[src/rtl/coin_payout_pkg.sv]
// Shared definitions for the coin payout block: denomination encoding and values,
// controller state encoding and default limits.
package coin_payout_pkg;

  localparam int AMT_W_DEF   = 14;
  localparam int MAX_AMT_DEF = 9999;
  localparam int TMR_W       = 16;

  typedef enum logic [1:0] {
    SEL_1   = 2'd0,
    SEL_10  = 2'd1,
    SEL_50  = 2'd2,
    SEL_100 = 2'd3
  } coin_sel_e;

  typedef enum logic [2:0] {
    ST_IDLE,
    ST_SELECT,
    ST_ISSUE,
    ST_GAP,
    ST_DONE,
    ST_FAULT
  } state_e;

  function automatic logic [6:0] coin_value(input coin_sel_e sel);
    case (sel)
      SEL_100: return 7'd100;
      SEL_50:  return 7'd50;
      SEL_10:  return 7'd10;
      default: return 7'd1;
    endcase
  endfunction

endpackage

[src/rtl/coin_payout_if.sv]
// Coin-dispense handshake between the payout controller and the hopper driver.
interface coin_payout_if;

  logic       coin_valid;
  logic [1:0] coin_sel;
  logic       coin_ack;

  modport master (output coin_valid, output coin_sel, input coin_ack);
  modport slave  (input coin_valid, input coin_sel, output coin_ack);

endinterface

[src/rtl/coin_payout_timer.sv]
// Loadable down-counter with a zero flag; used for the inter-coin gap and the ack timeout.
module payout_timer #(
  parameter int W = 16
) (
  input  logic         clk,
  input  logic         rst,
  input  logic         load,
  input  logic [W-1:0] load_val,
  input  logic         dec,
  output logic         zero
);

  logic [W-1:0] cnt;

  // NOTE: sequential state uses non-blocking assignments so every register samples pre-edge values.
  always_ff @(posedge clk) begin
    if (rst)                      cnt <= '0;
    else if (load)                cnt <= load_val;
    else if (dec && cnt != '0)    cnt <= cnt - 1'b1;
  end

  assign zero = (cnt == '0);

endmodule

[src/rtl/coin_payout.sv]
// Payout controller: turns a credit amount into a greedy 100/50/10/1 coin sequence on the
// hopper handshake and debits the bank once per transferred coin.
module coin_payout
  import coin_payout_pkg::*;
#(
  parameter int AMT_W       = AMT_W_DEF,
  parameter int MAX_AMT     = MAX_AMT_DEF,
  parameter int GAP_CYC     = 4,
  parameter int ACK_TIMEOUT = 1000
) (
  input  logic             clk,
  input  logic             rst,
  input  logic             payout_req,
  input  logic [AMT_W-1:0] payout_amt,
  output logic             busy,
  output logic             done,
  output logic             err,
  output logic             fault,
  coin_payout_if.master    hop,
  output logic             debit_pulse,
  output logic [6:0]       debit_amt,
  output logic [AMT_W-1:0] remaining
);

  localparam logic [TMR_W-1:0] GAP_LOAD = (GAP_CYC > 0) ? TMR_W'(GAP_CYC - 1) : '0;
  localparam logic [TMR_W-1:0] ACK_LOAD = TMR_W'(ACK_TIMEOUT - 1);

  state_e           state;
  coin_sel_e        coin_sel_q;
  coin_sel_e        sel_c;
  logic             coin_valid_q;
  logic [6:0]       val_c;
  logic [AMT_W-1:0] rem_after;
  logic             xfer;
  logic             gap_zero;
  logic             ack_zero;

  assign hop.coin_valid = coin_valid_q;
  assign hop.coin_sel   = coin_sel_q;

  // NOTE: every variable assigned in always_comb gets a default first, so no path can infer a latch.
  always_comb begin
    sel_c = SEL_1;
    if (remaining >= AMT_W'(100))     sel_c = SEL_100;
    else if (remaining >= AMT_W'(50)) sel_c = SEL_50;
    else if (remaining >= AMT_W'(10)) sel_c = SEL_10;
  end

  // Selection guarantees the issued coin never exceeds remaining, so rem_after cannot wrap.
  assign val_c     = coin_value(coin_sel_q);
  assign rem_after = remaining - AMT_W'(val_c);
  assign xfer      = (state == ST_ISSUE) && coin_valid_q && hop.coin_ack;

  payout_timer #(.W(TMR_W)) u_gap_tmr (
    .clk      (clk),
    .rst      (rst),
    .load     (xfer && (rem_after != '0)),
    .load_val (GAP_LOAD),
    .dec      (state == ST_GAP),
    .zero     (gap_zero)
  );

  payout_timer #(.W(TMR_W)) u_ack_tmr (
    .clk      (clk),
    .rst      (rst),
    .load     (state == ST_SELECT),
    .load_val (ACK_LOAD),
    .dec      ((state == ST_ISSUE) && !xfer),
    .zero     (ack_zero)
  );

  always_ff @(posedge clk) begin
    if (rst) begin
      state        <= ST_IDLE;
      busy         <= 1'b0;
      done         <= 1'b0;
      err          <= 1'b0;
      fault        <= 1'b0;
      coin_valid_q <= 1'b0;
      coin_sel_q   <= SEL_1;
      debit_pulse  <= 1'b0;
      debit_amt    <= '0;
      remaining    <= '0;
    end else begin
      done        <= 1'b0;
      err         <= 1'b0;
      debit_pulse <= 1'b0;
      case (state)
        ST_IDLE: begin
          if (payout_req) begin
            if (payout_amt > AMT_W'(MAX_AMT)) begin
              err <= 1'b1;
            end else if (payout_amt == '0) begin
              done  <= 1'b1;
              state <= ST_DONE;
            end else begin
              remaining <= payout_amt;
              busy      <= 1'b1;
              state     <= ST_SELECT;
            end
          end
        end
        ST_SELECT: begin
          coin_sel_q   <= sel_c;
          coin_valid_q <= 1'b1;
          state        <= ST_ISSUE;
        end
        ST_ISSUE: begin
          if (xfer) begin
            coin_valid_q <= 1'b0;
            remaining    <= rem_after;
            debit_pulse  <= 1'b1;
            debit_amt    <= val_c;
            if (rem_after == '0) begin
              done  <= 1'b1;
              busy  <= 1'b0;
              state <= ST_DONE;
            end else if (GAP_CYC == 0) begin
              state <= ST_SELECT;
            end else begin
              state <= ST_GAP;
            end
          end else if (ack_zero) begin
            // Hopper never answered: freeze the remaining amount and park until reset.
            coin_valid_q <= 1'b0;
            fault        <= 1'b1;
            busy         <= 1'b0;
            state        <= ST_FAULT;
          end
        end
        ST_GAP: begin
          if (gap_zero) state <= ST_SELECT;
        end
        ST_DONE:  state <= ST_IDLE;
        ST_FAULT: state <= ST_FAULT;
        default:  state <= ST_IDLE;
      endcase
    end
  end

endmodule

[src/flat_wrapper.sv]
// flat-port wrapper written by rule: the top's interface ports become plain ports
module coin_payout_flat import coin_payout_pkg::*;
#(
  parameter int AMT_W       = AMT_W_DEF,
  parameter int MAX_AMT     = MAX_AMT_DEF,
  parameter int GAP_CYC     = 4,
  parameter int ACK_TIMEOUT = 1000
)
  (clk, rst, payout_req, payout_amt, busy, done, err, fault, debit_pulse, debit_amt, remaining, hop_coin_valid, hop_coin_sel, hop_coin_ack);
  coin_payout_if hop_i ();
  input  logic clk;
  input  logic rst;
  input  logic payout_req;
  input  logic [AMT_W-1:0] payout_amt;
  output logic busy;
  output logic done;
  output logic err;
  output logic fault;
  output logic debit_pulse;
  output logic [6:0] debit_amt;
  output logic [AMT_W-1:0] remaining;
  output wire logic [$bits(hop_i.coin_valid)-1:0] hop_coin_valid;
  output wire logic [$bits(hop_i.coin_sel)-1:0] hop_coin_sel;
  input wire logic [$bits(hop_i.coin_ack)-1:0] hop_coin_ack;
  assign hop_coin_valid = hop_i.coin_valid;
  assign hop_coin_sel = hop_i.coin_sel;
  assign hop_i.coin_ack = hop_coin_ack;
  coin_payout #(.AMT_W(AMT_W), .MAX_AMT(MAX_AMT), .GAP_CYC(GAP_CYC), .ACK_TIMEOUT(ACK_TIMEOUT)) u_core (.clk(clk), .rst(rst), .payout_req(payout_req), .payout_amt(payout_amt), .busy(busy), .done(done), .err(err), .fault(fault), .hop(hop_i), .debit_pulse(debit_pulse), .debit_amt(debit_amt), .remaining(remaining));
endmodule
[config.mk]
export PLATFORM = asap7
export DESIGN_NAME = coin_payout_flat
export DESIGN_NICKNAME = d
export VERILOG_FILES = /design/src/rtl/coin_payout_pkg.sv /design/src/rtl/coin_payout_if.sv /design/src/rtl/coin_payout_timer.sv /design/src/rtl/coin_payout.sv /design/src/flat_wrapper.sv
export SDC_FILE = /design/constraint.sdc
export NUM_CORES = 1
export LEC_CHECK = 0
export BUFFER_PORTS_ARGS = -buffer_cell BUFx4_ASAP7_75t_R
export CORE_MARGIN = 1.5
export CORE_UTILIZATION = 55
export CORNER = BC
export CTS_CLUSTER_DIAMETER = 8
export DETAILED_ROUTE_END_ITERATION = 12
export HOLD_SLACK_MARGIN = 10.0
export PLACE_DENSITY_LB_ADDON = 0.1
export REMOVE_ABC_BUFFERS = 1
export SETUP_SLACK_MARGIN = 2.0
export SLEW_MARGIN = 20
export SYNTH_ARGS = -nofsm -noshare
export SYNTH_HDL_FRONTEND = slang
export SYNTH_SLANG_ARGS = --single-unit
[constraint.sdc]
# times in ps, capacitances in fF
create_clock -name clk -period 1040 [get_ports clk]
set_clock_uncertainty 15 [all_clocks]
set_input_delay 156 -clock clk [delete_from_list [all_inputs] [get_ports clk]]
set_output_delay 156 -clock clk [all_outputs]
set_load 10 [all_outputs]
==> flow_metrics.env, run 1 <==
export IMPL_cts_resized=0
export IMPL_synth_top_cells_by_area="DFFHQNx1 31%, XNOR2x2 7.8%, AND3x1 5.7%"
export IMPL_clock_sinks=63
export IMPL_wire_per_inst_um=2.13
export IMPL_n_fill_cell=580
export IMPL_hold_viol_final=0
export IMPL_drive_above_1_share_pct=38.7
export IMPL_min_period_ps=429
export IMPL_clkSlewWorstSetupHoldPaths_ps=24
export IMPL_placed_area_sq_um=63.9
export IMPL_root_buffer="BUFx2"
export IMPL_power_leakage_nw=42.9
export IMPL_power_switching_mw=0.217
export IMPL_fin_cells=570
export IMPL_finalCritPeriodShare_pct=41.2
export IMPL_max_slew_margin_pct=49.5
export IMPL_drv_slew=0
export IMPL_seqPwrFrac_pct=29.6
export IMPL_hold_class="reg2reg"
export IMPL_synth_ff_latch_count=63
export IMPL_remaining_drc_errors=0
export IMPL_p_comb_share_pct=56.1
export IMPL_numCtsBuffers=9
export IMPL_synth_common_cells="63 x DFFHQNx1, 39 x AND3x1, 33 x INVx1, 32 x NAND2x1, 31 x AND2x2"
export IMPL_finalSetupViolations=0
export IMPL_netlist_area_sq_um=59.8
export IMPL_area_growth_pct=9.97
export IMPL_synth_async_reset_ratio_pct=0
export IMPL_path_class="reg2out"
export IMPL_dp_cells=554
export IMPL_grt_max_degree=37
export IMPL_maxCapViolCount=0
export IMPL_grt_pass1_vias=3863
export IMPL_worst_pin_slew_ps=162
export IMPL_clock_path_buffers=2
export IMPL_gr_usage_all_layers_pct=8.30
export IMPL_grt_overflow=0
export IMPL_intPower_mw=0.310
export IMPL_die_x_um=13.4
export IMPL_wl_mm=1.21
export IMPL_layout_nets=508
export IMPL_via_per_inst=7.46
export IMPL_p_clk_share_pct=14.3
export IMPL_gp_congestion=0.545
export IMPL_start_util_pct=56.2
export IMPL_drt_iter0_drc=65
export IMPL_core_area_sq_um=106
export IMPL_routed_wl_m3_um=601
export IMPL_portBuffers=46
export IMPL_cts_setup_buffers=0
export IMPL_tns_ps=0
export IMPL_syn_avg_cell_area_sq_um=0.129
export IMPL_tritoncts="built"
export IMPL_stdcell_area_sq_um=65.8
export IMPL_ys_seq_area_share_pct=30.7
export IMPL_cp_data_required_time_ps=869
export IMPL_switching_share_pct=41.2
export IMPL_ios=47
export IMPL_ant_nets=0
export IMPL_synthCells=465
export IMPL_status="complete, no violations"
export IMPL_crit_fanout=20
export IMPL_start_kind="flip-flop"
export IMPL_wirelength_m2_um=466
export IMPL_yosysUniqueCellTypes=42
export IMPL_via_count=4252
export IMPL_yosys_warnings=1
export IMPL_synth_top_area_share_pct=30.7
export IMPL_die_h_um=13.4
export IMPL_ys_dominant_reg_cell="DFFHQNx1"
export IMPL_dieArea_sq_um=180
export IMPL_cts_hold_buffers=0
export IMPL_cellPowerDensity_nw_per_um2=8010
export IMPL_grt_pass1_wl_mm=1.93
export IMPL_synth_area_leader_cell="DFFHQNx1"
export IMPL_vdd_drop_max_mv=3.21
export IMPL_row_count=38
export IMPL_end_kind="primary output"
export IMPL_worstSkewPairLatency_ps=47
export IMPL_yosysMostFrequentCell="DFFHQNx1"
export IMPL_rsz0062_at_grt="false"
export IMPL_cp_arrival_ps=258
export IMPL_fmax_ghz=2.33
export IMPL_htreeDepth=3
export IMPL_antenna_cells=0
export IMPL_p_total_mw=0.527
export IMPL_dpl_hpwl_um=876
export IMPL_dr_pass1_iters=4
export IMPL_wl_m4_um=121
## metal layers
metal  part of all wire, %  vias up  global-route usage (%)
M5                     1.9        0                    1.81
M6                       0        0                       0
M3                      50      208                    16.4
M7                       0        -                       0
M4                      10       30                    3.82
M1                       -     1693                       -
M2                      38     2321                    18.3
## registers in the layout (all words and copies together) (netlist names)
| signal | cells |
|---|---|
| u_core.fault | 1 |
| u_core.remaining | 14 |
| u_core.u_ack_tmr.cnt | 16 |
| u_core.hop.coin_valid | 1 |
| u_core.u_gap_tmr.cnt | 16 |
| u_core.debit_amt | 6 |
| u_core.done | 1 |
| u_core.state | 3 |
| u_core.busy | 1 |
| u_core.hop.coin_sel | 2 |
| u_core.debit_pulse | 1 |
| u_core.err | 1 |
## stage by stage
| step | setup WS (ps) | hold slack [ps] | utilization, % |
|---|---|---|---|
| floorplan | 648 | 23.8 | - |
| global placement | 640 | 25.6 | 60.1 |
| detailed placement | 634 | 25.3 | 60.1 |
| CTS | 610 | 26.3 | 61.8 |
| global route | 599 | 28.1 | 61.8 |
| finish | 611 | 26.1 | 61.8 |
## worst paths after layout
kind,startpoint,endpoint,slack [ps],depth (start not counted)
worst min register to register,u_core.hop.coin_valid,u_core.hop.coin_valid,26,1
worst max register to register,u_core.hop.coin_sel[0],u_core.u_gap_tmr.cnt[14],628,10
worst max-delay path,u_core.hop.coin_sel[1],hop_coin_sel[1],611,2
worst min-delay path,u_core.hop.coin_valid,u_core.hop.coin_valid,26,1
## power groups by stage
stage / registers (mW) / logic (mW) / clock network, mW
2_1_floorplan: 0.154 / 0.257 / 0
3_3_place_gp: 0.159 / 0.293 / 0
3_5_place_dp: 0.159 / 0.294 / 0
4_1_cts: 0.156 / 0.295 / 0.0759
5_1_grt: 0.158 / 0.306 / 0.0786
6_report: 0.156 / 0.296 / 0.0752
## final cells by class
type                    count  area [sq um]  share of cell area [%]
clock buffers              16          1.87                    2.84
multi-input cells         332          36.9                    56.1
inverters                  37          1.72                    2.62
well taps                  76          2.22                    3.37
flip-flops and latches     63          18.4                    27.9
repair buffers             46          4.69                    7.14
## cells by family (layout without fill, tap and decap cells)
group / after synthesis / in the layout / share of synthesized area, %
AND/OR/NAND/NOR: 174 / 174 / 26.9
AO/OA/AOI/OAI: 126 / 126 / 26.1
buffers and inverters: 70 / 99 / 7.58
flip-flops: 63 / 63 / 30.7
XOR/XNOR: 31 / 31 / 8.34
adder cells (fa/ha/maj): 1 / 1 / 0.341
## layout by cell type (no fill, tap or decap), types with 7 or more instances in the layout
master	count
AOI211x1	12
OA211x2	29
NOR2x1	24
AND5x1	9
AOI21x1	15
XNOR2x2	29
AND3x1	39
DFFHQNx1	63
AO21x1	26
AND4x1	10
INVx1	33
OR4x1	7
BUFx4	46
OR3x1	11
BUFx2	10
AND2x2	31
OA21x2	18
NAND2x1	32
## critical path, cell delays in order (launching register included)
cell	delay, ps
DFFHQNx1	91
INVx1	68
BUFx4	47
(Power assumes the default switching activity.)
==> run 2, diff against run 1 <==
--- a/config.mk
+++ b/config.mk
@@ -7,7 +7,7 @@
 export LEC_CHECK = 0
 export BUFFER_PORTS_ARGS = -buffer_cell BUFx4_ASAP7_75t_R
 export CORE_MARGIN = 1.5
-export CORE_UTILIZATION = 55
+export CORE_UTILIZATION = 54
 export CORNER = BC
 export CTS_CLUSTER_DIAMETER = 8
 export DETAILED_ROUTE_END_ITERATION = 12
==> constraint.sdc (replaced) <==
# times in ps, capacitances in fF
create_clock -name clk -period 365 [get_ports clk]
set_clock_uncertainty 15 [all_clocks]
set_input_delay 54.75 -clock clk [delete_from_list [all_inputs] [get_ports clk]]
set_output_delay 54.75 -clock clk [all_outputs]
set_load 10 [all_outputs]
==> run 2 against run 1 <==
Effect of this change: die area is 1.4% higher; critical path depth is 8 higher; final cell count is 2.6% higher; worst hold slack worse by 12 ps; global-route usage is 0.47 points higher; cell area is 3.6% higher; largest power group unchanged.
==> flow_metrics.env, run 2 (synthesis gave the netlist of run 1 again) <==
export IMPL_dp_slack_ps=18.9
export IMPL_cp_arrival_ps=375
export IMPL_die_x_um=13.5
export IMPL_rr_worst_depth=10
export IMPL_start_util_pct=55.6
export IMPL_via_per_inst=7.54
export IMPL_global_route_usage_m4_pct=2.67
export IMPL_start_kind="flip-flop"
export IMPL_core_area_sq_um=107
export IMPL_end_kind="flip-flop"
export IMPL_drive_above_1_share_pct=40.5
export IMPL_cpMaxStageDelayCell="DFFHQNx1"
export IMPL_cts_resized=0
export IMPL_drt_iter0_drc=90
export IMPL_reg2reg_slack_ps=15
export IMPL_dieArea_sq_um=183
export IMPL_row_count=38
export IMPL_grt_max_degree=31
export IMPL_fin_cells=585
export IMPL_clock_sinks=63
export IMPL_r2r_end="u_core.u_gap_tmr.cnt[5]"
export IMPL_final_common_cell="DFFHQNx1"
export IMPL_mostFrequentLayoutCells="63 x DFFHQNx1, 46 x BUFx4, 39 x AND3x1, 33 x INVx1, 32 x NAND2x1"
export IMPL_gp_congestion=0.540
export IMPL_grt_pass1_vias=3990
export IMPL_clock_path_buffers=2
export IMPL_remaining_drc_errors=0
export IMPL_numCtsBuffers=9
export IMPL_seqPwrFrac_pct=26.0
export IMPL_finalCritPeriodShare_pct=95.8
export IMPL_reg2reg_from="u_core.hop.coin_sel[0]"
export IMPL_grt_pass1_wl_mm=2.04
export IMPL_finalCoreUtilization_pct=63.4
export IMPL_status="complete, no violations"
export IMPL_min_period_ps=350
export IMPL_finalWorstSetupSlack_ps=15.5
export IMPL_crit_start="u_core.hop.coin_sel[0]"
export IMPL_intPower_mw=0.971
export IMPL_cts_setup_buffers=0
export IMPL_rsz0062_at_grt="false"
export IMPL_area_growth_pct=13.9
export IMPL_die_h_um=13.5
export IMPL_dpl_hpwl_um=946
export IMPL_crit_path_max_incr_delay_ps=50
export IMPL_dr_pass1_iters=4
export IMPL_htreeDepth=3
export IMPL_cellPowerDensity_nw_per_um2=23800
export IMPL_grt_overflow=0
export IMPL_cp_data_required_time_ps=391
export IMPL_crit_end="u_core.u_gap_tmr.cnt[5]"
export IMPL_tritoncts="built"
export IMPL_portBuffers=46
export IMPL_worst_pin_slew_ps=130
export IMPL_tns_ps=0
export IMPL_drv_slew=0
export IMPL_busiest_layer="M2"
export IMPL_ios=47
export IMPL_p_clk_share_pct=18.9
export IMPL_ant_nets=0
export IMPL_whs_path_depth=2
export IMPL_wl_mm=1.28
export IMPL_antenna_cells=0
export IMPL_cts_hold_buffers=2
export IMPL_fmax_ghz=2.86
export IMPL_path_cells="XNOR2x2 > FAx1 > OA21x2 > AO21x1 > AO221x1 > AND4x1 > OA31x2 > AND5x2 > AO31x2 > AND3x2"
export IMPL_p_comb_share_pct=55.1
export IMPL_dp_cells=567
export IMPL_wire_per_inst_um=2.19
export IMPL_clkSlewWorstSetupHoldPaths_ps=29
export IMPL_maxCapViolCount=0
export IMPL_switching_share_pct=40.1
export IMPL_vdd_drop_max_mv=8.71
export IMPL_finalSetupViolations=0
export IMPL_power_leakage_nw=45.4
export IMPL_worstSkewPairLatency_ps=50
export IMPL_hold_viol_final=0
export IMPL_path_class="reg2reg"
export IMPL_hold_class="in2reg"
export IMPL_reg_top3="u_core.u_ack_tmr.cnt: 16 flops, u_core.u_gap_tmr.cnt: 16 flops, u_core.remaining: 14 flops"
export IMPL_stdcell_area_sq_um=68.1
export IMPL_root_buffer="BUFx2"
export IMPL_max_slew_margin_pct=59.4
export IMPL_gr_usage_all_layers_pct=8.77
export IMPL_power_switching_mw=0.650
export IMPL_grt_util_m2_pct=20.2
export IMPL_placed_area_sq_um=65.0
export IMPL_crit_fanout=19
export IMPL_m3_usage_pct=17.2
export IMPL_layout_nets=523
export IMPL_via_count=4408
[run 2: worst min path at each step]
stage | startpoint | end | slack, ps
after floorplan | u_core.hop.coin_valid | u_core.hop.coin_valid | 24
after global placement | u_core.hop.coin_valid | u_core.hop.coin_valid | 26
after global routing | rst | u_core.remaining[0] | 13
after detailed placement | u_core.hop.coin_valid | u_core.hop.coin_valid | 26
after CTS | rst | u_core.remaining[0] | 14
final | rst | u_core.remaining[0] | 14
[run 2: worst max-delay path, delay by kind of cell (launching register included)]
family | cells | cell delay, ps
compound gates | 5 | 123
simple gates | 3 | 85
flops | 1 | 50
xor+xnor | 1 | 33
fa+ha+maj | 1 | 30
[run 2: per-layer routing]
| metal | vias to the layer above | wire (um) |
|---|---|---|
| M1 | 1723 | - |
| M2 | 2414 | 521 |
| M3 | 241 | 625 |
| M4 | 30 | 109 |
| M5 | 0 | 27 |
| M6 | 0 | 0 |
| M7 | - | 0 |
[run 2: metrics by stage]
stage | total power [mW] | hold WS, ps
finish | 1.62 | 14.4
global route | 1.67 | 12.6
CTS | 1.62 | 14.1
detailed placement | 1.32 | 26.0
global placement | 1.31 | 25.9
floorplan | 1.17 | 23.8
[run 2: power groups by stage]
| stage | Combinational [mW] | Sequential [mW] | Clock [mW] |
|---|---|---|---|
| after global placement | 0.881 | 0.430 | 0 |
| after floorplan | 0.733 | 0.440 | 0 |
| after global routing | 0.924 | 0.426 | 0.318 |
| after CTS | 0.891 | 0.421 | 0.308 |
| final | 0.893 | 0.421 | 0.307 |
| after detailed placement | 0.887 | 0.432 | 0 |
[run 2: cell type report]
cell class	count	area, sq um
fillers	592	39.4
multi-input cells	332	36.9
flip-flops and latches	63	18.4
repair buffers	61	5.98
clock buffers	13	2.41
well taps	76	2.22
inverters	37	1.72
clock inverters	3	0.539
==> run 3, diff against run 2 <==
--- a/config.mk
+++ b/config.mk
@@ -6,8 +6,10 @@
 export NUM_CORES = 1
 export LEC_CHECK = 0
 export BUFFER_PORTS_ARGS = -buffer_cell BUFx4_ASAP7_75t_R
+export CELL_PAD_IN_SITES_DETAIL_PLACEMENT = 1
+export CELL_PAD_IN_SITES_GLOBAL_PLACEMENT = 1
 export CORE_MARGIN = 1.5
-export CORE_UTILIZATION = 54
+export CORE_UTILIZATION = 43
 export CORNER = BC
 export CTS_CLUSTER_DIAMETER = 8
 export DETAILED_ROUTE_END_ITERATION = 12
==> run 3 against run 2 <==
Effect of this change: sequential cell count is the same; fmax is 0.57% higher; setup slack better by 2.0 ps; cell area fell by 0.26%; routed wire length rose by 8.9%; final cell count grew 2.6%; combinational power rose by 2%; count of clock-buffer cells in the layout is 2 higher; worst hold slack got worse by 1.1 ps; sequential power about the same; sequential share of layout area increased by 0.069 points; global-route usage decreased by 0.92 points; critical endpoint unchanged; highest routed layer unchanged.
==> flow_metrics.env, run 3 (synthesis gave the netlist of run 1 again) <==
export IMPL_status="complete, no violations"
export IMPL_portBuffers=46
export IMPL_clock_path_buffers=2
export IMPL_dpl_hpwl_mm=1.03
export IMPL_end_kind="flip-flop"
export IMPL_start_util_pct=43.7
export IMPL_vdd_drop_max_mv=4.77
export IMPL_cpMaxStageDelayCell="DFFHQNx1"
export IMPL_clkSlewWorstSetupHoldPaths_ps=16
export IMPL_fmax_ghz=2.88
export IMPL_crit_fanout=10
export IMPL_finalCritPeriodShare_pct=95.2
export IMPL_drt_iter0_drc=104
export IMPL_htreeDepth=3
export IMPL_reg_top3="u_core.u_ack_tmr.cnt: 16 flops, u_core.u_gap_tmr.cnt: 16 flops, u_core.remaining: 14 flops"
export IMPL_drive_above_1_share_pct=41.1
export IMPL_drv_slew=0
export IMPL_root_buffer="BUFx4"
export IMPL_min_period_ps=348
export IMPL_hold_class="in2reg"
export IMPL_max_slew_margin_pct=58.5
export IMPL_via_per_inst=7.49
export IMPL_antenna_cells=0
export IMPL_grt_overflow=0
export IMPL_n_fill_cell=922
export IMPL_cp_arrival_ps=370
export IMPL_tns_ps=0
export IMPL_finalCoreUtilization_pct=49.7
export IMPL_whs_path_depth=2
export IMPL_area_growth_pct=13.6
export IMPL_rsz0062_at_grt="false"
export IMPL_numCtsBuffers=9
export IMPL_stdcell_area_sq_um=67.9
export IMPL_gr_usage_all_layers_pct=7.84
export IMPL_ios=47
export IMPL_grt_pass1_vias=4290
export IMPL_final_common_cell="DFFHQNx1"
export IMPL_row_count=43
export IMPL_dieArea_sq_um=219
export IMPL_maxCapViolCount=0
export IMPL_placed_area_sq_um=65.4
export IMPL_wire_per_inst_um=2.33
export IMPL_gp_congestion=0.543
export IMPL_remaining_drc_errors=0
export IMPL_crit_path_max_incr_delay_ps=49
export IMPL_rr_worst_depth=11
export IMPL_mostFrequentLayoutCells="63 x DFFHQNx1, 55 x BUFx4, 39 x AND3x1, 33 x INVx1, 32 x NAND2x1"
export IMPL_die_x_um=14.8
export IMPL_via_count=4494
export IMPL_dr_pass1_iters=4
export IMPL_core_area_sq_um=137
export IMPL_hold_viol_final=0
export IMPL_ant_nets=0
export IMPL_worst_pin_slew_ps=133
export IMPL_wl_mm=1.40
export IMPL_finalSetupViolations=0
export IMPL_grt_max_degree=31
export IMPL_start_kind="flip-flop"
export IMPL_cp_data_required_time_ps=388
export IMPL_path_cells="AND3x1 > INVx1 > FAx1 > OA21x2 > AO21x1 > AO221x1 > AND4x1 > OA31x2 > AND5x2 > AO31x2 > AND3x2"
export IMPL_path_class="reg2reg"
export IMPL_die_h_um=14.8
export IMPL_cellPowerDensity_nw_per_um2=22800
export IMPL_power_leakage_nw=45.2
export IMPL_tritoncts="built"
export IMPL_grt_pass1_wl_mm=2.16
export IMPL_cts_resized=0
export IMPL_clock_sinks=63
export IMPL_worstSkewPairLatency_ps=47
export IMPL_layout_nets=528
run 3: routing by layer:
metal / track usage (%) / wire (um) / vias to the layer above
M1: - / - / 1737
M2: 16.5 / 553 / 2546
M3: 16.9 / 737 / 171
M4: 2.13 / 66 / 40
M5: 2.29 / 41 / 0
M6: 0 / 0 / 0
M7: 0 / 0 / -
run 3: stage by stage:
stage	instances	hold slack [ps]	worst slack [ps]	total power, mW
detailed placement	578	26.6	6.92	1.32
floorplan	432	23.8	-26.5	1.17
finish	600	13.3	17.5	1.55
global route	600	10.4	8.49	1.60
CTS	594	10.7	8.90	1.54
global placement	578	26.1	13.1	1.32
run 3: cell type report:
| cell class | instances | area, sq um | share of cell area (%) |
|---|---|---|---|
| Multi-Input combinational cell | 333 | 37.1 | 54.6 |
| Clock buffer | 15 | 1.81 | 2.66 |
| Sequential cell | 63 | 18.4 | 27.0 |
| Timing Repair Buffer | 65 | 6.34 | 9.33 |
| Clock inverter | 1 | 0.0729 | 0.107 |
| Tap cell | 86 | 2.51 | 3.69 |
| Inverter | 37 | 1.72 | 2.53 |
run 3: critical path, delay by kind of cell (launching register included):
family                     cells  cell delay [ps]
AOI/OAI and AO/OA              5              115
and+or+nand+nor                4              111
DFF                            1               49
adders and majority gates      1               33
buffers and inverters          1               11
run 3: timing repair:
action | CTS | global route
hold endpoints to repair | 0 | 1
hold buffers | 0 | 1
setup buffers | 0 | 4
endpoints found under the setup margin | 0 | 14
run 3: power breakdown:
group,switching (mW),total (mW),internal [mW]
logic,0.470,0.912,0.442
registers,0.0715,0.418,0.346
clock network,0.0989,0.219,0.120
run 3: final timing paths:
path                           from                      end  slack, ps
max          u_core.hop.coin_sel[0]  u_core.u_gap_tmr.cnt[5]         17
min                  payout_amt[13]               u_core.err         13
max reg2reg  u_core.hop.coin_sel[0]  u_core.u_gap_tmr.cnt[5]         17
min reg2reg   u_core.hop.coin_valid    u_core.hop.coin_valid         27
